Note: the PDK is modified. The flow below ran on ASAP7 with modified .lib files, in which the cells' delays, pin capacitances and power were randomly rescaled. The results are therefore not those of the original ASAP7. The other PDK files (.lef, .gds, wire RC) are unchanged.

### src/rtl/imem_loader_pkg.sv
// rtl/imem_loader_pkg.sv - shared instruction memory constants and loader state encoding
package imem_loader_pkg;

  localparam int IMEM_DEPTH     = 8192;
  localparam int IMEM_AW        = 13;
  localparam int BYTES_PER_WORD = 4;
  localparam int IMEM_DW        = 8 * BYTES_PER_WORD;

  typedef enum logic [2:0] {
    ST_IDLE,
    ST_HDR0,
    ST_HDR1,
    ST_DATA,
    ST_DONE,
    ST_ERR
  } state_t;

endpackage

### src/rtl/imem_loader_byte_packer.sv
// rtl/imem_loader_byte_packer.sv - assembles MSB-first bytes into words, one-cycle word pulse
module imem_loader_byte_packer
  import imem_loader_pkg::*;
(
  input  logic               clk,
  input  logic               rst_n,
  input  logic               clear,
  input  logic               shift,
  input  logic [7:0]         in_data,
  output logic               last_byte,
  output logic               word_valid,
  output logic [IMEM_DW-1:0] word
);

  logic [1:0]         byte_idx;
  logic [IMEM_DW-1:0] sr;

  // The byte now being shifted completes a word
  assign last_byte = (byte_idx == 2'(BYTES_PER_WORD - 1));

  // The shift register still holds the full word in the pulse cycle, even if
  // the next word's first byte is accepted that same cycle.
  assign word = sr;

  // Shift bytes in and flag the cycle after the fourth byte of each word
  always_ff @(posedge clk or negedge rst_n) begin
    if (!rst_n) begin
      byte_idx   <= '0;
      sr         <= '0;
      word_valid <= 1'b0;
    end else if (clear) begin
      byte_idx   <= '0;
      sr         <= '0;
      word_valid <= 1'b0;
    end else begin
      word_valid <= shift && last_byte;
      if (shift) begin
        sr       <= {sr[IMEM_DW-9:0], in_data};
        byte_idx <= byte_idx + 2'd1;
      end
    end
  end

endmodule

### src/rtl/imem_loader.sv
// rtl/imem_loader.sv - loads a header-prefixed byte stream into instruction memory
module imem_loader
  import imem_loader_pkg::*;
#(
  parameter int DEPTH = IMEM_DEPTH,
  parameter int AW    = IMEM_AW,
  parameter int DW    = IMEM_DW
) (
  input  logic          clk,
  input  logic          rst_n,
  input  logic          start,
  input  logic          in_valid,
  input  logic [7:0]    in_data,
  output logic          in_ready,
  output logic          imem_we,
  output logic [AW-1:0] imem_addr,
  output logic [DW-1:0] imem_wdata,
  output logic [AW:0]   program_size,
  output logic          cpu_hold,
  output logic          load_done,
  output logic          load_err
);

  state_t      state, state_next;
  logic [15:0] cnt;
  logic [AW:0] widx;
  logic [AW:0] widx_inc;
  logic [15:0] hdr_cnt;
  logic        accept;
  logic        data_shift;
  logic        last_byte;
  logic        word_accept;
  logic        word_last;
  logic        hdr_done;

  assign accept      = in_valid && in_ready;
  assign hdr_cnt     = {cnt[15:8], in_data};
  assign hdr_done    = accept && (state == ST_HDR1);
  assign data_shift  = accept && (state == ST_DATA);
  assign word_accept = data_shift && last_byte;
  assign widx_inc    = widx + (AW+1)'(1);
  assign word_last   = (widx_inc == cnt[AW:0]);

  imem_loader_byte_packer u_byte_packer (
    .clk        (clk),
    .rst_n      (rst_n),
    .clear      (hdr_done),
    .shift      (data_shift),
    .in_data    (in_data),
    .last_byte  (last_byte),
    .word_valid (imem_we),
    .word       (imem_wdata)
  );

  // State register
  always_ff @(posedge clk or negedge rst_n) begin
    if (!rst_n) state <= ST_IDLE;
    else        state <= state_next;
  end

  // Next-state and status decode; the final word's write pulse coincides with DONE
  always_comb begin
    state_next = state;
    in_ready   = 1'b0;
    cpu_hold   = 1'b0;
    load_done  = 1'b0;
    load_err   = 1'b0;
    case (state)
      ST_IDLE, ST_DONE, ST_ERR: begin
        load_done = (state == ST_DONE);
        load_err  = (state == ST_ERR);
        if (start) state_next = ST_HDR0;
      end
      ST_HDR0: begin
        in_ready = 1'b1;
        cpu_hold = 1'b1;
        if (accept) state_next = ST_HDR1;
      end
      ST_HDR1: begin
        in_ready = 1'b1;
        cpu_hold = 1'b1;
        if (accept) begin
          if (hdr_cnt == 16'd0)             state_next = ST_DONE;
          else if (hdr_cnt > 16'(DEPTH))    state_next = ST_ERR;
          else                              state_next = ST_DATA;
        end
      end
      ST_DATA: begin
        in_ready = 1'b1;
        cpu_hold = 1'b1;
        if (word_accept && word_last) state_next = ST_DONE;
      end
      default: state_next = ST_IDLE;
    endcase
  end

  // Header count, word address and committed program size
  always_ff @(posedge clk or negedge rst_n) begin
    if (!rst_n) begin
      cnt          <= '0;
      widx         <= '0;
      imem_addr    <= '0;
      program_size <= '0;
    end else begin
      if (accept && (state == ST_HDR0)) cnt[15:8] <= in_data;
      if (hdr_done) begin
        cnt[7:0] <= in_data;
        widx     <= '0;
        if (hdr_cnt == 16'd0) program_size <= '0;
      end
      if (word_accept) begin
        imem_addr <= widx[AW-1:0];
        widx      <= widx_inc;
        if (word_last) program_size <= cnt[AW:0];
      end
    end
  end

endmodule

### config.mk
export PLATFORM = asap7
export DESIGN_NAME = imem_loader
export DESIGN_NICKNAME = d
export VERILOG_FILES = /design/src/rtl/imem_loader_pkg.sv /design/src/rtl/imem_loader_byte_packer.sv /design/src/rtl/imem_loader.sv
export SDC_FILE = /design/constraint.sdc
export NUM_CORES = 1
export LEC_CHECK = 0
export ABC_CLOCK_PERIOD_IN_PS = 1025
export BUFFER_PORTS_ARGS = -buffer_cell BUFx2_ASAP7_75t_R
export CORE_UTILIZATION = 63
export CORNER = TC
export DETAILED_ROUTE_END_ITERATION = 16
export PLACE_DENSITY = 0.95
export SYNTH_ARGS = -nofsm -noshare
export SYNTH_HDL_FRONTEND = slang
export SYNTH_SLANG_ARGS = --single-unit
export TC_NLDM_LIB_FILES = /design/modified/asap7sc7p5t_AO_RVT_TT_nldm_211120.lib /design/modified/asap7sc7p5t_INVBUF_RVT_TT_nldm_220122.lib /design/modified/asap7sc7p5t_OA_RVT_TT_nldm_211120.lib /design/modified/asap7sc7p5t_SIMPLE_RVT_TT_nldm_211120.lib /design/modified/asap7sc7p5t_SEQ_RVT_TT_nldm_220123.lib
### constraint.sdc
# times in ps, capacitances in fF
create_clock -name clk -period 1025 [get_ports clk]
set_clock_uncertainty 10 [all_clocks]
set_input_delay 102.5 -clock clk [delete_from_list [all_inputs] [get_ports clk]]
set_output_delay 102.5 -clock clk [all_outputs]
set_load 0.5 [all_outputs]
### asap7_excerpts/config.mk
# From asap7/config.mk (excerpt)
# The design's config.mk overrides what is set with ?=.
export DONT_USE_CELLS          = *x1p*_ASAP7* *xp*_ASAP7*
export DONT_USE_CELLS          += SDF* ICG*
export IO_PLACER_H             ?= M4
export IO_PLACER_V             ?= M5
export MIN_ROUTING_LAYER       ?= M2
export MIN_CLK_ROUTING_LAYER   ?= M4
export MAX_ROUTING_LAYER       ?= M7
### asap7_excerpts/tech.lef
# From asap7/lef/asap7_tech_1x_201209.lef (excerpt)
LAYER M2
  TYPE ROUTING ;
  DIRECTION HORIZONTAL ;
  WIDTH 0.018 ;
  PITCH 0.045 0.036 ;
END M2
LAYER M3
  TYPE ROUTING ;
  DIRECTION VERTICAL ;
  PITCH 0.036 ;
  WIDTH 0.018 ;
END M3
LAYER M4
  TYPE ROUTING ;
  DIRECTION HORIZONTAL ;
  PITCH 0.048 ;
  WIDTH 0.024 ;
END M4
LAYER M5
  TYPE ROUTING ;
  DIRECTION VERTICAL ;
  PITCH 0.048 ;
  WIDTH 0.024 ;
END M5
LAYER M6
  TYPE ROUTING ;
  DIRECTION HORIZONTAL ;
  PITCH 0.064 ;
  WIDTH 0.032 ;
END M6
LAYER M7
  TYPE ROUTING ;
  DIRECTION VERTICAL ;
  PITCH 0.064 ;
  WIDTH 0.032 ;
  TYPE ROUTING ;
  DIRECTION VERTICAL ;
END M7
# From asap7/lef/asap7sc7p5t_28_R_1x_220121a.lef (excerpt)
SITE asap7sc7p5t
  CLASS CORE ;
  SIZE 0.054 BY 0.270 ;
END asap7sc7p5t
### asap7_excerpts/setRC.tcl
# From asap7/setRC.tcl (excerpt)
# Resistance in kohm and capacitance in fF, per um of wire. Final timing uses extracted values instead.
set_layer_rc -layer M2 -resistance 4.62311E-02 -capacitance 1.84542E-01
set_layer_rc -layer M3 -resistance 3.63251E-02 -capacitance 1.53955E-01
set_layer_rc -layer M4 -resistance 2.03083E-02 -capacitance 1.89434E-01
set_layer_rc -layer M5 -resistance 1.93005E-02 -capacitance 1.71593E-01
set_layer_rc -layer M6 -resistance 1.18619E-02 -capacitance 1.76146E-01
set_layer_rc -layer M7 -resistance 1.25311E-02 -capacitance 1.47030E-01
set_wire_rc -signal -resistance 3.23151E-02 -capacitance 1.73323E-01
set_wire_rc -clock -resistance 5.13971E-02 -capacitance 1.44549E-01
### asap7_excerpts/modified/cells.lib
/* Modified .lib (not the original ASAP7 values) */
/* An excerpt, not the whole library; the values are the modified ones that the flow read. It holds,
   for a selection of cell families, the type with the most total area after synthesis of the first
   run. It also covers part of the worst setup path after layout of the first run. Some of that
   path's arcs have their delay table, with only the index points near the path's slews and loads.
   Where several tables fit an arc's edges, the slowest sets its delay; tables that set no delay on
   this path are left out. Further tables are examples, with their first few index points only. All
   files have the units and conditions of the first. Other cells, attributes and tables are omitted.
   */
/* /design/modified/asap7sc7p5t_AO_RVT_TT_nldm_211120.lib (modified) */
library (asap7sc7p5t_AO_RVT_TT_nldm_211120) {
  delay_model : table_lookup;
  capacitive_load_unit (1,ff);
  leakage_power_unit : "1pW";
  time_unit : "1ps";
  voltage_unit : "1V";
  nom_voltage : 0.7;
  lu_table_template (delay_template_7x7_x1) {
    variable_1 : input_net_transition;
    variable_2 : total_output_net_capacitance;
  }
  cell (AO21x1_ASAP7_75t_R) {
    area : 0.08748;
    leakage_power () {
      value : 89.7864;
    }
    pin (Y) {
      direction : output;
      function : "(A1 * A2) + (B)";
      timing () {
        related_pin : "A2";
        timing_sense : positive_unate;
        timing_type : combinational;
        cell_rise (delay_template_7x7_x1) {
          index_1 ("160, 320");
          index_2 ("0.72, 1.44");
          values ( \
            "71.9366, 78.6159", \
            "89.3821, 96.9655" \
          );
        }
      }
    }
    pin (A1) {
      direction : input;
      capacitance : 0.478181;
      rise_capacitance : 0.478181;
      fall_capacitance : 0.470832;
    }
    pin (A2) {
      direction : input;
      capacitance : 0.490217;
      rise_capacitance : 0.490217;
      fall_capacitance : 0.489865;
    }
    pin (B) {
      direction : input;
      capacitance : 0.490834;
      rise_capacitance : 0.485479;
      fall_capacitance : 0.490834;
    }
  }
}
/* /design/modified/asap7sc7p5t_INVBUF_RVT_TT_nldm_220122.lib (modified) */
library (asap7sc7p5t_INVBUF_RVT_TT_nldm_211120) {
  lu_table_template (delay_template_7x7_x1) {
    variable_1 : input_net_transition;
    variable_2 : total_output_net_capacitance;
  }
  power_lut_template (power_template_7x7_x1) {
    variable_1 : input_transition_time;
    variable_2 : total_output_net_capacitance;
  }
  cell (BUFx2_ASAP7_75t_R) {
    area : 0.0729;
    leakage_power () {
      value : 151.433;
    }
    pin (Y) {
      direction : output;
      function : "A";
      timing () {
        related_pin : "A";
        timing_sense : positive_unate;
        timing_type : combinational;
        cell_rise (delay_template_7x7_x1) {
          index_1 ("5, 10");
          index_2 ("1.44, 2.88");
          values ( \
            "20.0527, 23.9788", \
            "22.1577, 26.0013" \
          );
        }
      }
    }
    pin (A) {
      direction : input;
      capacitance : 0.507565;
      rise_capacitance : 0.507565;
      fall_capacitance : 0.507518;
    }
  }
  cell (INVx1_ASAP7_75t_R) {
    area : 0.04374;
    leakage_power () {
      value : 37.3459;
    }
    pin (Y) {
      direction : output;
      function : "!A";
      timing () {
        related_pin : "A";
        timing_sense : negative_unate;
        timing_type : combinational;
        cell_rise (delay_template_7x7_x1) {
          index_1 ("5, 10");
          index_2 ("0.72, 1.44");
          values ( \
            "7.18344, 10.2349", \
            "9.04733, 12.0805" \
          );
        }
      }
      internal_power () {
        related_pin : "A";
        rise_power (power_template_7x7_x1) {
          index_1 ("5, 10, 20");
          index_2 ("0.72, 1.44, 2.88");
          values ( \
            "0.0717298, 0.0736066, 0.0748745", \
            "0.0685798, 0.0703504, 0.0708926", \
            "0.0674753, 0.0685946, 0.0708195" \
          );
        }
      }
    }
    pin (A) {
      direction : input;
      capacitance : 0.595131;
      rise_capacitance : 0.595131;
      fall_capacitance : 0.594861;
    }
  }
}
/* /design/modified/asap7sc7p5t_OA_RVT_TT_nldm_211120.lib (modified) */
library (asap7sc7p5t_OA_RVT_TT_nldm_211120) {
  lu_table_template (delay_template_7x7_x1) {
    variable_1 : input_net_transition;
    variable_2 : total_output_net_capacitance;
  }
  power_lut_template (power_template_7x7_x1) {
    variable_1 : input_transition_time;
    variable_2 : total_output_net_capacitance;
  }
  cell (OAI21x1_ASAP7_75t_R) {
    area : 0.11664;
    leakage_power () {
      value : 166.701;
    }
    pin (Y) {
      direction : output;
      function : "(!A1 * !A2) + (!B)";
      timing () {
        related_pin : "A1";
        timing_sense : negative_unate;
        timing_type : combinational;
        cell_rise (delay_template_7x7_x1) {
          index_1 ("5, 10");
          index_2 ("0.72, 1.44, 2.88");
          values ( \
            "15.1875, 19.3767, 27.6907", \
            "17.4174, 21.6487, 30.0152" \
          );
        }
      }
      internal_power () {
        related_pin : "B";
        when : "(!A1 * A2)";
        rise_power (power_template_7x7_x1) {
          index_1 ("5, 10");
          index_2 ("0.72, 1.44");
          values ( \
            "0.231211, 0.233694", \
            "0.224476, 0.228974" \
          );
        }
      }
    }
    pin (A1) {
      direction : input;
      capacitance : 1.40162;
      rise_capacitance : 1.40162;
      fall_capacitance : 1.38228;
    }
    pin (A2) {
      direction : input;
      capacitance : 1.20015;
      rise_capacitance : 1.20015;
      fall_capacitance : 1.20005;
    }
    pin (B) {
      direction : input;
      capacitance : 1.57587;
      rise_capacitance : 1.57317;
      fall_capacitance : 1.57587;
    }
  }
}
/* /design/modified/asap7sc7p5t_SIMPLE_RVT_TT_nldm_211120.lib (modified) */
library (asap7sc7p5t_SIMPLE_RVT_TT_nldm_211120) {
  lu_table_template (delay_template_7x7_x1) {
    variable_1 : input_net_transition;
    variable_2 : total_output_net_capacitance;
  }
  cell (AND3x1_ASAP7_75t_R) {
    area : 0.08748;
    leakage_power () {
      value : 100.76;
    }
    pin (Y) {
      direction : output;
      function : "(A * B * C)";
    }
    pin (A) {
      direction : input;
      capacitance : 0.589755;
      rise_capacitance : 0.589102;
      fall_capacitance : 0.589755;
    }
    pin (B) {
      direction : input;
      capacitance : 0.553015;
      rise_capacitance : 0.553015;
      fall_capacitance : 0.541101;
    }
    pin (C) {
      direction : input;
      capacitance : 0.55229;
      rise_capacitance : 0.55229;
      fall_capacitance : 0.539277;
    }
  }
  cell (AND5x2_ASAP7_75t_R) {
    area : 0.2916;
    pin (Y) {
      direction : output;
      function : "(A * B * C * D * E)";
      timing () {
        related_pin : "C";
        timing_sense : positive_unate;
        timing_type : combinational;
        cell_fall (delay_template_7x7_x1) {
          index_1 ("10, 20, 40");
          index_2 ("5.76, 11.52, 23.04");
          values ( \
            "37.0985, 47.6499, 67.959", \
            "40.8811, 51.442, 71.745", \
            "48.6555, 59.1563, 79.4695" \
          );
        }
      }
    }
    pin (A) {
      direction : input;
      capacitance : 0.997415;
      rise_capacitance : 0.99156;
      fall_capacitance : 0.997415;
    }
    pin (B) {
      direction : input;
      capacitance : 0.948971;
      rise_capacitance : 0.948971;
      fall_capacitance : 0.914831;
    }
    pin (C) {
      direction : input;
      capacitance : 0.977818;
      rise_capacitance : 0.977818;
      fall_capacitance : 0.94302;
    }
    pin (D) {
      direction : input;
      capacitance : 0.947618;
      rise_capacitance : 0.947618;
      fall_capacitance : 0.90668;
    }
    pin (E) {
      direction : input;
      capacitance : 0.934934;
      rise_capacitance : 0.934934;
      fall_capacitance : 0.895598;
    }
  }
  cell (NAND2x1_ASAP7_75t_R) {
    area : 0.08748;
    leakage_power () {
      value : 92.1479;
    }
    pin (Y) {
      direction : output;
      function : "(!A) + (!B)";
    }
    pin (A) {
      direction : input;
      capacitance : 0.940674;
      rise_capacitance : 0.940674;
      fall_capacitance : 0.906272;
    }
    pin (B) {
      direction : input;
      capacitance : 0.940814;
      rise_capacitance : 0.939401;
      fall_capacitance : 0.940814;
    }
  }
  cell (NAND2x2_ASAP7_75t_R) {
    area : 0.1458;
    pin (Y) {
      direction : output;
      function : "(!A) + (!B)";
      timing () {
        related_pin : "B";
        timing_sense : negative_unate;
        timing_type : combinational;
        cell_rise (delay_template_7x7_x1) {
          index_1 ("20, 40, 80, 160");
          index_2 ("5.76, 11.52, 23.04");
          values ( \
            "39.9025, 60.1092, 100.414", \
            "52.6437, 73.5207, 113.46", \
            "71.5916, 98.0049, 139.784", \
            "98.398, 135.493, 189.964" \
          );
        }
      }
    }
    pin (A) {
      direction : input;
      capacitance : 1.82595;
      rise_capacitance : 1.82595;
      fall_capacitance : 1.75516;
    }
    pin (B) {
      direction : input;
      capacitance : 1.93754;
      rise_capacitance : 1.93623;
      fall_capacitance : 1.93754;
    }
  }
  cell (NOR2x1_ASAP7_75t_R) {
    area : 0.08748;
    leakage_power () {
      value : 125.556;
    }
    pin (Y) {
      direction : output;
      function : "(!A * !B)";
    }
    pin (A) {
      direction : input;
      capacitance : 1.23167;
      rise_capacitance : 1.1854;
      fall_capacitance : 1.23167;
    }
    pin (B) {
      direction : input;
      capacitance : 1.25113;
      rise_capacitance : 1.25113;
      fall_capacitance : 1.24809;
    }
  }
  cell (NOR2x2_ASAP7_75t_R) {
    area : 0.1458;
    pin (Y) {
      direction : output;
      function : "(!A * !B)";
      timing () {
        related_pin : "B";
        timing_sense : negative_unate;
        timing_type : combinational;
        cell_rise (delay_template_7x7_x1) {
          index_1 ("40, 80");
          index_2 ("1.44, 2.88, 5.76, 11.52");
          values ( \
            "19.9366, 25.8246, 35.2157, 49.9433", \
            "25.3404, 33.4296, 46.2027, 65.5724" \
          );
        }
      }
    }
    pin (A) {
      direction : input;
      capacitance : 2.37487;
      rise_capacitance : 2.29105;
      fall_capacitance : 2.37487;
    }
    pin (B) {
      direction : input;
      capacitance : 2.52252;
      rise_capacitance : 2.52252;
      fall_capacitance : 2.51353;
    }
  }
  cell (OR3x1_ASAP7_75t_R) {
    area : 0.08748;
    leakage_power () {
      value : 80.0171;
    }
    pin (Y) {
      direction : output;
      function : "(A) + (B) + (C)";
    }
    pin (A) {
      direction : input;
      capacitance : 0.739386;
      rise_capacitance : 0.739386;
      fall_capacitance : 0.736765;
    }
    pin (B) {
      direction : input;
      capacitance : 0.691328;
      rise_capacitance : 0.677179;
      fall_capacitance : 0.691328;
    }
    pin (C) {
      direction : input;
      capacitance : 0.691685;
      rise_capacitance : 0.676216;
      fall_capacitance : 0.691685;
    }
  }
  cell (OR5x2_ASAP7_75t_R) {
    area : 0.13122;
    pin (Y) {
      direction : output;
      function : "(A) + (B) + (C) + (D) + (E)";
      timing () {
        related_pin : "D";
        timing_sense : positive_unate;
        timing_type : combinational;
        cell_fall (delay_template_7x7_x1) {
          index_1 ("40, 80, 160");
          index_2 ("2.88, 5.76");
          values ( \
            "71.537, 80.2618", \
            "78.0505, 86.78", \
            "87.7911, 96.7917" \
          );
        }
      }
    }
    pin (A) {
      direction : input;
      capacitance : 0.646381;
      rise_capacitance : 0.646381;
      fall_capacitance : 0.643701;
    }
    pin (B) {
      direction : input;
      capacitance : 0.586847;
      rise_capacitance : 0.572364;
      fall_capacitance : 0.586847;
    }
    pin (C) {
      direction : input;
      capacitance : 0.584542;
      rise_capacitance : 0.569804;
      fall_capacitance : 0.584542;
    }
    pin (D) {
      direction : input;
      capacitance : 0.58644;
      rise_capacitance : 0.570699;
      fall_capacitance : 0.58644;
    }
    pin (E) {
      direction : input;
      capacitance : 0.632741;
      rise_capacitance : 0.615879;
      fall_capacitance : 0.632741;
    }
  }
  cell (TIEHIx1_ASAP7_75t_R) {
    area : 0.04374;
    leakage_power () {
      value : 0.964516;
    }
    pin (H) {
      direction : output;
      function : "1";
    }
  }
  cell (XNOR2x2_ASAP7_75t_R) {
    area : 0.16038;
    leakage_power () {
      value : 267.287;
    }
    pin (Y) {
      direction : output;
      function : "(A * B) + (!A * !B)";
      timing () {
        related_pin : "A";
        timing_sense : negative_unate;
        timing_type : combinational;
        when : "!B";
        cell_fall (delay_template_7x7_x1) {
          index_1 ("20, 40");
          index_2 ("1.44, 2.88");
          values ( \
            "52.4133, 57.3307", \
            "58.7524, 63.6763" \
          );
        }
      }
    }
    pin (A) {
      direction : input;
      capacitance : 1.17691;
      rise_capacitance : 1.17176;
      fall_capacitance : 1.17691;
    }
    pin (B) {
      direction : input;
      capacitance : 1.13782;
      rise_capacitance : 1.13782;
      fall_capacitance : 1.01128;
    }
  }
}
/* /design/modified/asap7sc7p5t_SEQ_RVT_TT_nldm_220123.lib (modified) */
library (asap7sc7p5t_SEQ_RVT_TT_nldm_220123) {
  lu_table_template (delay_template_7x7) {
    variable_1 : input_net_transition;
    variable_2 : total_output_net_capacitance;
  }
  power_lut_template (passive_power_template_7x1) {
    variable_1 : input_transition_time;
  }
  cell (DFFASRHQNx1_ASAP7_75t_R) {
    area : 0.37908;
    leakage_power () {
      value : 291.441;
    }
    pin (QN) {
      direction : output;
      function : "IQN";
      timing () {
        related_pin : "CLK";
        timing_sense : non_unate;
        timing_type : rising_edge;
        cell_fall (delay_template_7x7) {
          index_1 ("20, 40, 80");
          index_2 ("5.76, 11.52");
          values ( \
            "107.172, 134.199", \
            "114.262, 141.308", \
            "124.542, 151.593" \
          );
        }
      }
    }
    pin (CLK) {
      direction : input;
      capacitance : 0.486044;
      rise_capacitance : 0.486044;
      fall_capacitance : 0.484151;
      internal_power () {
        when : "(!D * !RESETN * !SETN * !QN)";
        rise_power (passive_power_template_7x1) {
          index_1 ("5, 10, 20");
          values ( \
            "0.237642, 0.235056, 0.230713" \
          );
        }
      }
    }
    pin (D) {
      direction : input;
      capacitance : 0.589763;
      rise_capacitance : 0.589763;
      fall_capacitance : 0.586693;
    }
    pin (RESETN) {
      direction : input;
      capacitance : 0.776779;
      rise_capacitance : 0.776779;
      fall_capacitance : 0.77419;
    }
    pin (SETN) {
      direction : input;
      capacitance : 1.13342;
      rise_capacitance : 1.1311;
      fall_capacitance : 1.13342;
    }
    ff (IQN,IQNN) {
      clear : "!SETN";
      clocked_on : "CLK";
      next_state : "!D";
      preset : "!RESETN";
    }
  }
}
Results with the modified .lib:
The excerpt's cells in the synthesized netlist of the first run --
Cells by type:
- DFFASRHQNx1 | number 95, area of all instances 36.013 um^2
- OAI21x1 | number 43, area of all instances 5.016 um^2
- INVx1 | number 86, area of all instances 3.762 um^2
- AO21x1 | number 41, area of all instances 3.587 um^2
- OR3x1 | number 34, area of all instances 2.974 um^2
- BUFx2 | number 35, area of all instances 2.552 um^2
- XNOR2x2 | number 14, area of all instances 2.245 um^2
- NOR2x1 | number 25, area of all instances 2.187 um^2
- NAND2x1 | number 17, area of all instances 1.487 um^2
- AND3x1 | number 14, area of all instances 1.225 um^2
- AND5x2 | number 1, area of all instances 0.292 um^2
- NAND2x2 | number 2, area of all instances 0.292 um^2
- NOR2x2 | number 1, area of all instances 0.146 um^2
- OR5x2 | number 1, area of all instances 0.131 um^2
- TIEHIx1 | number 1, area of all instances 0.044 um^2
- other types (24) | number 96, area of all instances 11.606 um^2
- total | number 506, area of all instances 73.556 um^2

Slew, load and delay along the final worst setup path of the first run --
With extracted wires. A load is pins plus wire; the timer also models wire resistance, so a delay can differ from the table's value at that load.
Start of the path: kind reg2reg, launch clock arrival 77.8 ps
Arc by arc:
- DFFASRHQNx1 | timing arc CLK -> QN, edges rise -> fall, wire delay to the input 0.0 ps, input slew 33.1 ps, fanout 10, load capacitance 9.08 fF, arc delay 127.1 ps
- OR5x1 | timing arc A -> Y, edges fall -> fall, wire delay to the input 0.3 ps, input slew 101.6 ps, fanout 14, load capacitance 14.82 fF, arc delay 120.3 ps
- OR5x2 | timing arc D -> Y, edges fall -> fall, wire delay to the input 1.8 ps, input slew 124.9 ps, fanout 3, load capacitance 5.68 fF, arc delay 92.0 ps
- NOR2x2 | timing arc B -> Y, edges fall -> rise, wire delay to the input 0.4 ps, input slew 40.2 ps, fanout 3, load capacitance 2.97 fF, arc delay 26.0 ps
- XNOR2x2 | timing arc A -> Y, edges rise -> fall, wire delay to the input 0.4 ps, input slew 38.9 ps, fanout 1, load capacitance 1.16 fF, arc delay 57.4 ps
- AND5x2 | timing arc C -> Y, edges fall -> fall, wire delay to the input 0.1 ps, input slew 15.3 ps, fanout 16, load capacitance 10.91 fF, arc delay 47.3 ps
- NAND2x2 | timing arc B -> Y, edges fall -> rise, wire delay to the input 2.2 ps, input slew 49.3 ps, fanout 16, load capacitance 18.72 fF, arc delay 103.9 ps
- AO21x1 | timing arc A2 -> Y, edges rise -> rise, wire delay to the input 1.0 ps, input slew 163.9 ps, fanout 1, load capacitance 0.67 fF, arc delay 71.9 ps
End of the path: data arrival time 730.0 ps, data required time 1069.8 ps, path slack 339.9 ps

Results with the modified .lib:
==> run_results.csv, run 1 <==
group,metric,value,unit
synth,synth_top_area_frac,0.490,
timing,period_share,0.668,
route,ant_nets,0,
synth,synth.top_cells.by_count,"DFFASRHQNx1 (95), INVx1 (86), OAI21x1 (43), AO21x1 (41), BUFx2 (35)",
worst_setup_path,crit_type,"flop to flop",
route,num_vias,5002,
timing,hold_viol,0,
route,route.detailed.drc,0,
synth,synth.distinct_cells,39,
clock_network,cts_setup_buffers,0,
placement,placed_cells,713,
finish,final_core_util,0.739,
clock_network,clk_path_buf_depth,2,
synth,syn_inst,506,
global_routing,grt_max_degree,58,
floorplan,initial_core_util,0.650,
worst_setup_path,cp_max_fo,16,
floorplan,die_h,12.8,um
synth,yosysTopAreaCell,"DFFASRHQNx1",
worst_hold_path,hp-class,"input port to asynchronous set/reset pin",
route,drt-pass1-iter-count,5,
clock_network,clk_pin_slew,33,ps
clock_network,ctsResizeCount,0,
job,drv_cap,0,
clock_network,insertion_delay,78,ps
floorplan,die_area,164,um^2
synth,ys_seq_area_frac,0.490,
synth,synth_most_common_cell,"DFFASRHQNx1",
clock_network,cts_buffers,9,
finish,nets,658,
synth,ys.flop_type,"DFFASRHQNx1",
finish,area_growth,13.6,%
floorplan,num_rows,39,
power_and_ir_drop,peakVddDrop,3.88,mV
power_and_ir_drop,p_leak,0.0577,uW
route,first_iter_violations,134,
timing,rsz0062_at_grt,"no",
global_routing,grt_pass1_vias,4533,
status,status,"completed",
synth,syn-mean-instance-area,0.145,um^2
route,avgViaCountPerCell,6.87,
power_and_ir_drop,p_per_area,4860,nW/um^2
synth,synth_seq_cells,95,
clock_network,cts.sinks,95,
worst_setup_path,endpoint_kind,"flop",
clock_network,cts-root-buf,"BUFx4",
route,wl_per_cell,1.90,um
worst_setup_path,critPathRequiredTime,1070,ps
route,wl,1380,um
placement,place_congestion,0.580,
worst_setup_path,critical_path_arrival,730,ps
timing,worstMarginPinSlew,242,ps
finish,n_antenna_cell,0,
synth,yosys_warnings,1,
worst_setup_path,rrSetupSlack,340,ps
timing,period_minus_slack,685,ps
clock_network,h-tree-depth,3,
finish,final_cells,728,
floorplan,chipWidth,12.8,um
finish,final_cell_area,83.6,um^2
synth,async_flop_share,1.00,
timing,slew_headroom,0.244,
clock_network,cts_tree,"done",
placement,dpl.hpwl,1040,um
global_routing,overflow,0,
global_routing,track_usage,0.104,
timing,fmax,1.46,GHz
synth,syn_area,73.6,um^2
synth,netlist_top_cells_area,"DFFASRHQNx1 (49%), OAI21x1 (6.8%), INVx1 (5.1%)",
worst_setup_path,startpoint_type,"flop",
clock_network,holdBufCountCts,0,
timing,setup_tns,0,ps
floorplan,io_pins,76,
placement,io_buffers,75,
timing,report.final.slew_viol_count,0,
timing,setup_viol,0,
floorplan,coreArea,113,um^2
global_routing,grt_pass1_wl,2220,um
placement,place_area,82.1,um^2
finish,drive_gt1_frac,0.238,
==> cells in the final DEF (no fill, tap or decap), types with 9 or more instances in the layout <==
| cell type | instances |
|---|---|
| AND3x1 | 14 |
| AO21x1 | 41 |
| AO221x1 | 12 |
| BUFx2 | 74 |
| BUFx4 | 9 |
| DFFASRHQNx1 | 95 |
| INVx1 | 86 |
| NAND2x1 | 17 |
| NOR2x1 | 25 |
| OA21x2 | 22 |
| OAI21x1 | 43 |
| OR3x1 | 34 |
| TIEHIx1 | 95 |
| XNOR2x2 | 14 |
==> cell type report <==
type | instances | area [um^2]
well taps | 78 | 2.27
repair buffers | 79 | 5.83
clock buffers | 10 | 1.04
multi-input cells | 280 | 30.1
flip-flops and latches | 95 | 36.0
tie cells | 95 | 4.16
fillers | 528 | 29.6
clock inverters | 5 | 0.423
inverters | 86 | 3.76
==> final timing paths <==
| kind | startpoint | to | cells past startpoint |
|---|---|---|---|
| hold reg to reg | u_byte_packer.word[24] | u_byte_packer.word[24] | 1 |
| setup reg to reg | widx[0] | program_size[12] | 7 |
| min in group clk | in_data[0] | cnt[8] | 2 |
| hold / removal | rst_n | imem_addr[11] | 1 |
| setup / recovery | widx[0] | program_size[12] | 7 |
| max in group asynchronous | rst_n | u_byte_packer.word[21] | 2 |
==> stage by stage <==
step	total power, uW	hold WS (ps)	setup slack, ps
after global placement	353	66.7	362
after global routing	422	21.0	326
final	406	21.9	340
after floorplan	324	64.8	505
after detailed placement	360	67.5	349
after CTS	406	23.2	345
==> state kept, by name (all words and copies together), names as in the netlist <==
| name | count |
|---|---|
| u_byte_packer.word | 32 |
| cnt | 16 |
| state | 3 |
| u_byte_packer.word_valid | 1 |
| u_byte_packer.byte_idx | 2 |
| imem_addr | 13 |
| widx | 14 |
| program_size | 14 |
==> metal layers <==
layer | vias to the layer above | GRT usage | wire length, um
M7 | - | 0 | 0
M6 | 0 | 0 | 0
M5 | 0 | 0.0326 | 46
M4 | 68 | 0.0282 | 179
M3 | 435 | 0.219 | 730
M2 | 2665 | 0.230 | 424
M1 | 1834 | - | -
==> critical path, stage by stage, from the launching register on <==
cell and delay, ps:
DFFASRHQNx1 127, OR5x1 120, OR5x2 92, NOR2x2 26, XNOR2x2 57, AND5x2 47
NAND2x2 104, AO21x1 72
==> where the power goes <==
| group | total (uW) | switching [uW] | internal [uW] | leakage (uW) |
|---|---|---|---|---|
| clock | 48.6 | 37.9 | 10.6 | 0.00170 |
| combinational | 167 | 95.6 | 71.2 | 0.0400 |
| sequential | 191 | 54.0 | 137 | 0.0159 |
==> logic make-up (layout without fill, tap and decap cells) <==
family,count (synthesis),in the layout,share of synthesized area
compound gates,137,137,0.206
buf+inv,130,180,0.101
simple gates,122,122,0.157
flops,95,95,0.490
xor+xnor,21,21,0.0462
other cells,1,95,0.000595
(Power assumes the default switching activity.)
==> inputs of run 2 (changes only) <==
--- a/config.mk
+++ b/config.mk
@@ -5,12 +5,12 @@
 export SDC_FILE = /design/constraint.sdc
 export NUM_CORES = 1
 export LEC_CHECK = 0
-export ABC_CLOCK_PERIOD_IN_PS = 1025
+export ABC_CLOCK_PERIOD_IN_PS = 660
 export BUFFER_PORTS_ARGS = -buffer_cell BUFx2_ASAP7_75t_R
-export CORE_UTILIZATION = 63
+export CORE_UTILIZATION = 58
 export CORNER = TC
 export DETAILED_ROUTE_END_ITERATION = 16
-export PLACE_DENSITY = 0.95
+export PLACE_DENSITY = 0.93
 export SYNTH_ARGS = -nofsm -noshare
 export SYNTH_HDL_FRONTEND = slang
 export SYNTH_SLANG_ARGS = --single-unit
==> constraint.sdc (replaced) <==
# times in ps, capacitances in fF
create_clock -name clk -period 660 [get_ports clk]
set_clock_uncertainty 10 [all_clocks]
set_input_delay 66 -clock clk [delete_from_list [all_inputs] [get_ports clk]]
set_output_delay 66 -clock clk [all_outputs]
set_load 0.5 [all_outputs]
Results with the modified .lib:
==> run_results.csv, run 2 (synthesis gave the netlist of run 1 again) <==
group,metric,value,unit
status,status,"completed",
timing,rsz0062_at_grt,"no",
global_routing,overflow,0,
finish,largest_register_ffs,32,
placement,dpl.hpwl,1070,um
worst_setup_path,cp_top_family,"simple AND/OR/NAND/NOR gates",
worst_setup_path,cpMaxStageDelayCell,"DFFASRHQNx1",
job,drv_cap,0,
power_and_ir_drop,p_leak,0.0584,uW
floorplan,die_h,13.3,um
finish,drive_gt1_frac,0.244,
worst_setup_path,crit_chain,"OR5x1 > BUFx3 > XNOR2x1 > AOI221x1 > AO21x1 > AND5x2 > NAND2x2 > BUFx3 > OAI21x1",
worst_setup_path,crit_type,"flop to flop",
route,route.detailed.drc,0,
clock_network,cts-root-buf,"BUFx4",
clock_network,cts_setup_buffers,0,
floorplan,coreArea,124,um^2
global_routing,grt_pass1_wl,2320,um
worst_hold_path,hp-class,"input port to asynchronous set/reset pin",
worst_setup_path,path_buf_inv,2,
timing,setup_tns,0,ps
global_routing,track_usage,0.101,
clock_network,cts_tree,"done",
worst_setup_path,cp_num_cells,9,
route,first_iter_violations,215,
floorplan,die_area,176,um^2
worst_setup_path,critical_path_arrival,640,ps
clock_network,clk_pin_slew,36,ps
finish,n_antenna_cell,0,
worst_setup_path,rr_startpoint,"widx[1]",
global_routing,grt_pass1_vias,4667,
finish,mostFrequentLayoutCells,"DFFASRHQNx1 (95), TIEHIx1 (95), INVx1 (86)",
route,drt-pass1-iter-count,4,
route,wl_per_cell,1.95,um
global_routing,grt_max_degree,56,
timing,worstMarginPinSlew,202,ps
worst_setup_path,rrSetupSlack,62,ps
placement,place_ws,78.4,ps
timing,period_minus_slack,598,ps
worst_setup_path,rr_worst_depth,9,
route,num_vias,5080,
route,ant_nets,0,
power_and_ir_drop,p_total,637,uW
route,avgViaCountPerCell,6.89,
worst_setup_path,startpoint_type,"flop",
worst_setup_path,crit_path_max_incr_delay,111,ps
floorplan,chipWidth,13.3,um
timing,report.final.slew_viol_count,0,
clock_network,cts.sinks,95,
timing,period_share,0.906,
worst_setup_path,cp_max_fo,16,
placement,io_buffers,75,
clock_network,clk_path_buf_depth,2,
finish,nets,662,
floorplan,io_pins,76,
timing,whs,15.0,ps
worst_setup_path,critPathRequiredTime,702,ps
timing,setup_viol,0,
floorplan,initial_core_util,0.592,
timing,fmax,1.67,GHz
timing,hold_viol,0,
clock_network,h-tree-depth,3,
timing,slew_headroom,0.369,
worst_setup_path,crit_path_frequent_cell,"BUFx3",
floorplan,num_rows,41,
power_and_ir_drop,peakVddDrop,4.54,mV
finish,area_growth,14.7,%
power_and_ir_drop,p_per_area,7550,nW/um^2
clock_network,cts_buffers,9,
clock_network,insertion_delay,79,ps
placement,place_congestion,0.593,
route,wl,1440,um
worst_setup_path,endpoint_kind,"flop",
clock_network,ctsResizeCount,0,
timing,layout_setup_ws,62.1,ps
worst_setup_path,r2r_end,"program_size[9]",
==> run 2: area by class of cell <==
class                      count  area, um^2
clock buffer                  10        1.04
clock inverter                 6       0.744
fill                         553        40.0
inverter                      86        3.76
multi-input combinational    280        30.1
sequential                    95        36.0
tap                           82        2.39
tie                           95        4.16
timing repair buffer          83        6.17
==> run 2: worst max-delay path by stage <==
stage                                   to    start  slack (ps)
after global placement     program_size[0]  widx[1]          92
after detailed placement  program_size[11]  widx[1]          78
after floorplan           program_size[11]  widx[3]         140
final                      program_size[9]  widx[1]          62
after CTS                 program_size[11]  widx[1]          68
after global routing      program_size[11]  widx[1]          45
==> run 2: worst reg2reg max path, delay by kind of cell, from the launching register on <==
kind / cells / stage delay, ps
AOI/OAI and AO/OA: 3 / 117
xor gates and xnor gates: 1 / 36
buffers and inverters: 2 / 106
DFF: 1 / 111
and+or+nand+nor: 3 / 194
==> run 2: timing repair <==
action,CTS,global route
hold buffers,0,1
hold endpoints to repair,0,5
setup endpoints to repair,0,0
==> run 2: routing by layer <==
metal	global-route usage	up-vias	wire length, um
M7	0	-	0
M6	0	0	0
M5	0.0247	0	45
M4	0.0344	63	182
M3	0.205	439	741
M2	0.235	2735	466
M1	-	1843	-
==> run 2: stage by stage <==
step	utilization	cells	cell area (um^2)
finish	0.678	737	84.3
global route	0.678	737	84.3
CTS	0.678	736	84.3
detailed placement	0.663	720	82.5
global placement	0.663	720	82.5
floorplan	-	600	77.7
==> run 2: power by group <==
part / leakage, uW / switching (uW) / internal [uW]
Combinational: 0.0407 / 151 / 111
Sequential: 0.0159 / 83.3 / 213
Clock: 0.00180 / 61.8 / 17.1
==> inputs of run 3 (changes only) <==
--- a/config.mk
+++ b/config.mk
@@ -5,12 +5,13 @@
 export SDC_FILE = /design/constraint.sdc
 export NUM_CORES = 1
 export LEC_CHECK = 0
+export ABC_AREA = 1
 export ABC_CLOCK_PERIOD_IN_PS = 660
-export BUFFER_PORTS_ARGS = -buffer_cell BUFx2_ASAP7_75t_R
-export CORE_UTILIZATION = 58
+export CORE_UTILIZATION = 63
 export CORNER = TC
 export DETAILED_ROUTE_END_ITERATION = 16
-export PLACE_DENSITY = 0.93
+export DONT_BUFFER_PORTS = 1
+export PLACE_DENSITY = 0.92
 export SYNTH_ARGS = -nofsm -noshare
 export SYNTH_HDL_FRONTEND = slang
 export SYNTH_SLANG_ARGS = --single-unit
Results with the modified .lib:
==> run_results.csv, run 3 <==
group,metric,value,unit
status,status,"completed",
placement,io_buffers,0,
global_routing,grt-busiest-layer,"M2",
timing,period_share,0.840,
power_and_ir_drop,p_per_area,6850,nW/um^2
floorplan,io_pins,76,
finish,fillers,511,
worst_setup_path,crit_type,"flop to flop",
global_routing,track_usage,0.103,
worst_setup_path,r2r_end,"program_size[13]",
synth,syn_area,68.5,um^2
route,ant_nets,0,
synth,synth_most_common_cell,"INVx1",
synth,ys_seq_area_frac,0.525,
worst_setup_path,rr_worst_depth,12,
clock_network,cts-root-buf,"BUFx2",
finish,n_antenna_cell,0,
power_and_ir_drop,peakVddDrop,3.04,mV
timing,worstMarginPinSlew,195,ps
synth,synth.top_cells.by_count,"INVx1 (99), DFFASRHQNx1 (95), AO22x1 (45), NOR2x1 (45), AO21x1 (31)",
power_and_ir_drop,power_frac_clock,0.138,
clock_network,h-tree-depth,3,
finish,largest_register_ffs,32,
clock_network,clk_pin_slew,54,ps
synth,synth_top_area_frac,0.525,
route,drt-pass1-iter-count,4,
worst_setup_path,rrSetupSlack,106,ps
route,avgViaCountPerCell,6.93,
timing,period_minus_slack,554,ps
route,wl_per_cell,2.00,um
timing,report.final.slew_viol_count,0,
finish,nets,574,
synth,synth_seq_cells,95,
timing,hold_viol,0,
timing,setup_viol,0,
clock_network,cts_tree,"done",
placement,place_congestion,0.582,
floorplan,coreArea,106,um^2
clock_network,cts_buffers,9,
worst_hold_path,hp-class,"input port to asynchronous set/reset pin",
worst_setup_path,critPathRequiredTime,708,ps
worst_setup_path,cp_max_fo,15,
finish,final_cells,643,
route,wl,1290,um
finish,regArea,36.0,um^2
finish,area_growth,10.8,%
power_and_ir_drop,seqPwrFrac,0.484,
global_routing,grt_max_degree,96,
synth,syn-mean-instance-area,0.150,um^2
synth,async_flop_share,1.00,
worst_setup_path,rr_startpoint,"widx[0]",
floorplan,initial_core_util,0.644,
power_and_ir_drop,p_int,297,uW
global_routing,grt_pass1_wl,2020,um
placement,dpl.hpwl,923,um
finish,multi_input_area,26.1,um^2
finish,layout_commonest_cell,"INVx1",
global_routing,use_m2,0.230,
synth,yosysTopAreaCell,"DFFASRHQNx1",
global_routing,use_m3,0.211,
power_and_ir_drop,combPwrFrac,0.377,
global_routing,use_m4,0.0342,
clock_network,insertion_delay,85,ps
global_routing,grt_pass1_vias,4028,
timing,fmax,1.80,GHz
power_and_ir_drop,p_total,520,uW
placement,placed_cells,606,
synth,ys.flop_type,"DFFASRHQNx1",
timing,slew_headroom,0.392,
worst_setup_path,startpoint_type,"flop",
floorplan,die_h,12.4,um
timing,rsz0062_at_grt,"no",
power_and_ir_drop,switching_share,0.429,
worst_setup_path,endpoint_kind,"flop",
route,route.detailed.drc,0,
power_and_ir_drop,power.switching,223,uW
clock_network,cts.sinks,95,
route,num_vias,4458,
global_routing,overflow,0,
finish,drive_gt1_frac,0.148,
synth,yosys_warnings,1,
synth,synth.distinct_cells,30,
timing,setup_tns,0,ps
route,first_iter_violations,168,
job,drv_cap,0,
clock_network,clk_path_buf_depth,2,
power_and_ir_drop,p_leak,0.0464,uW
floorplan,die_area,155,um^2
worst_setup_path,critical_path_arrival,602,ps
floorplan,chipWidth,12.4,um
synth,syn_inst,458,
synth,netlist_top_cells_area,"DFFASRHQNx1 (53%), AO22x1 (8.6%), INVx1 (6.3%)",
finish,mostFrequentLayoutCells,"INVx1 (99), DFFASRHQNx1 (95), TIEHIx1 (95)",
floorplan,num_rows,38,
## run 3: cell types whose count changed in the layout (fill, tap and decap cells not counted), moves of 10 or more
cell / before / now
OAI21x1: 43 / 22
AO221x1: 12 / 0
AO22x1: 1 / 45
AO21x1: 41 / 31
NAND2x1: 17 / 0
BUFx2: 75 / 29
XNOR2x2: 14 / 1
OA21x2: 22 / 6
OR3x1: 34 / 15
NOR2x1: 25 / 45
INVx1: 86 / 99
## run 3: routing by layer
metal | part of all wire | wire (um)
M2 | 0.32 | 415
M3 | 0.51 | 658
M4 | 0.11 | 144
M5 | 0.053 | 68
M6 | 0 | 0
M7 | 0 | 0
## run 3: worst max-delay path, cell delays in order, from the launching register on
cell         delay [ps]
DFFASRHQNx1         123
NOR2x2               46
AND2x4               35
AND2x4               25
AND2x4               26
XOR2x2               51
XNOR2x1              34
NOR2x1               24
AND3x1               27
AND2x4               38
INVx4                35
NAND2x2              26
OAI21x1              17
## run 3: repair_timing
action	4_1_cts	5_1_grt
hold buffers	12	9
endpoints found under the hold margin	120	36
setup buffers	0	0
## run 3: worst max path at each step
| stage | startpoint | to | slack, ps | cells past startpoint |
|---|---|---|---|---|
| floorplan | widx[1] | program_size[9] | 171 | 12 |
| global placement | widx[0] | state[0] | 137 | 12 |
| global route | widx[0] | program_size[13] | 94 | 12 |
| CTS | widx[0] | program_size[13] | 111 | 12 |
| finish | widx[0] | program_size[13] | 106 | 12 |
| detailed placement | widx[0] | state[0] | 122 | 12 |
## run 3: layout make-up
class,instances,area share
flip-flops and latches,95,0.474
multi-input cells,239,0.343
inverters,100,0.0582
tie cells,95,0.0547
well taps,76,0.0292
repair buffers,22,0.0227
clock buffers,12,0.0132
clock inverters,4,0.00461
## run 3: cell families (layout without fill, tap and decap cells)
| logic type | after synthesis | in the layout | share of synthesized area |
|---|---|---|---|
| AO/OA/AOI/OAI | 106 | 106 | 0.175 |
| XOR/XNOR | 19 | 19 | 0.0453 |
| buffers and inverters | 123 | 138 | 0.0938 |
| other | 1 | 95 | 0.000638 |
| flip-flops | 95 | 95 | 0.525 |
| AND/OR/NAND/NOR | 114 | 114 | 0.159 |
## run 3: stage by stage
stage,hold WS [ps],cell area [um^2],worst slack [ps],util
6_report,4.55,75.9,106,0.714
3_3_place_gp,31.1,72.9,137,0.686
2_1_floorplan,29.5,72.7,171,-
5_1_grt,6.28,75.9,93.5,0.714
4_1_cts,0.641,75.3,111,0.708
3_5_place_dp,30.9,72.9,122,0.686
## run 3: power groups by stage
stage | Sequential (uW) | Combinational [uW] | Clock (uW)
2_1_floorplan | 240 | 183 | 0
3_3_place_gp | 255 | 185 | 0
3_5_place_dp | 257 | 190 | 0
4_1_cts | 252 | 195 | 72.0
5_1_grt | 256 | 208 | 76.7
6_report | 252 | 196 | 71.8
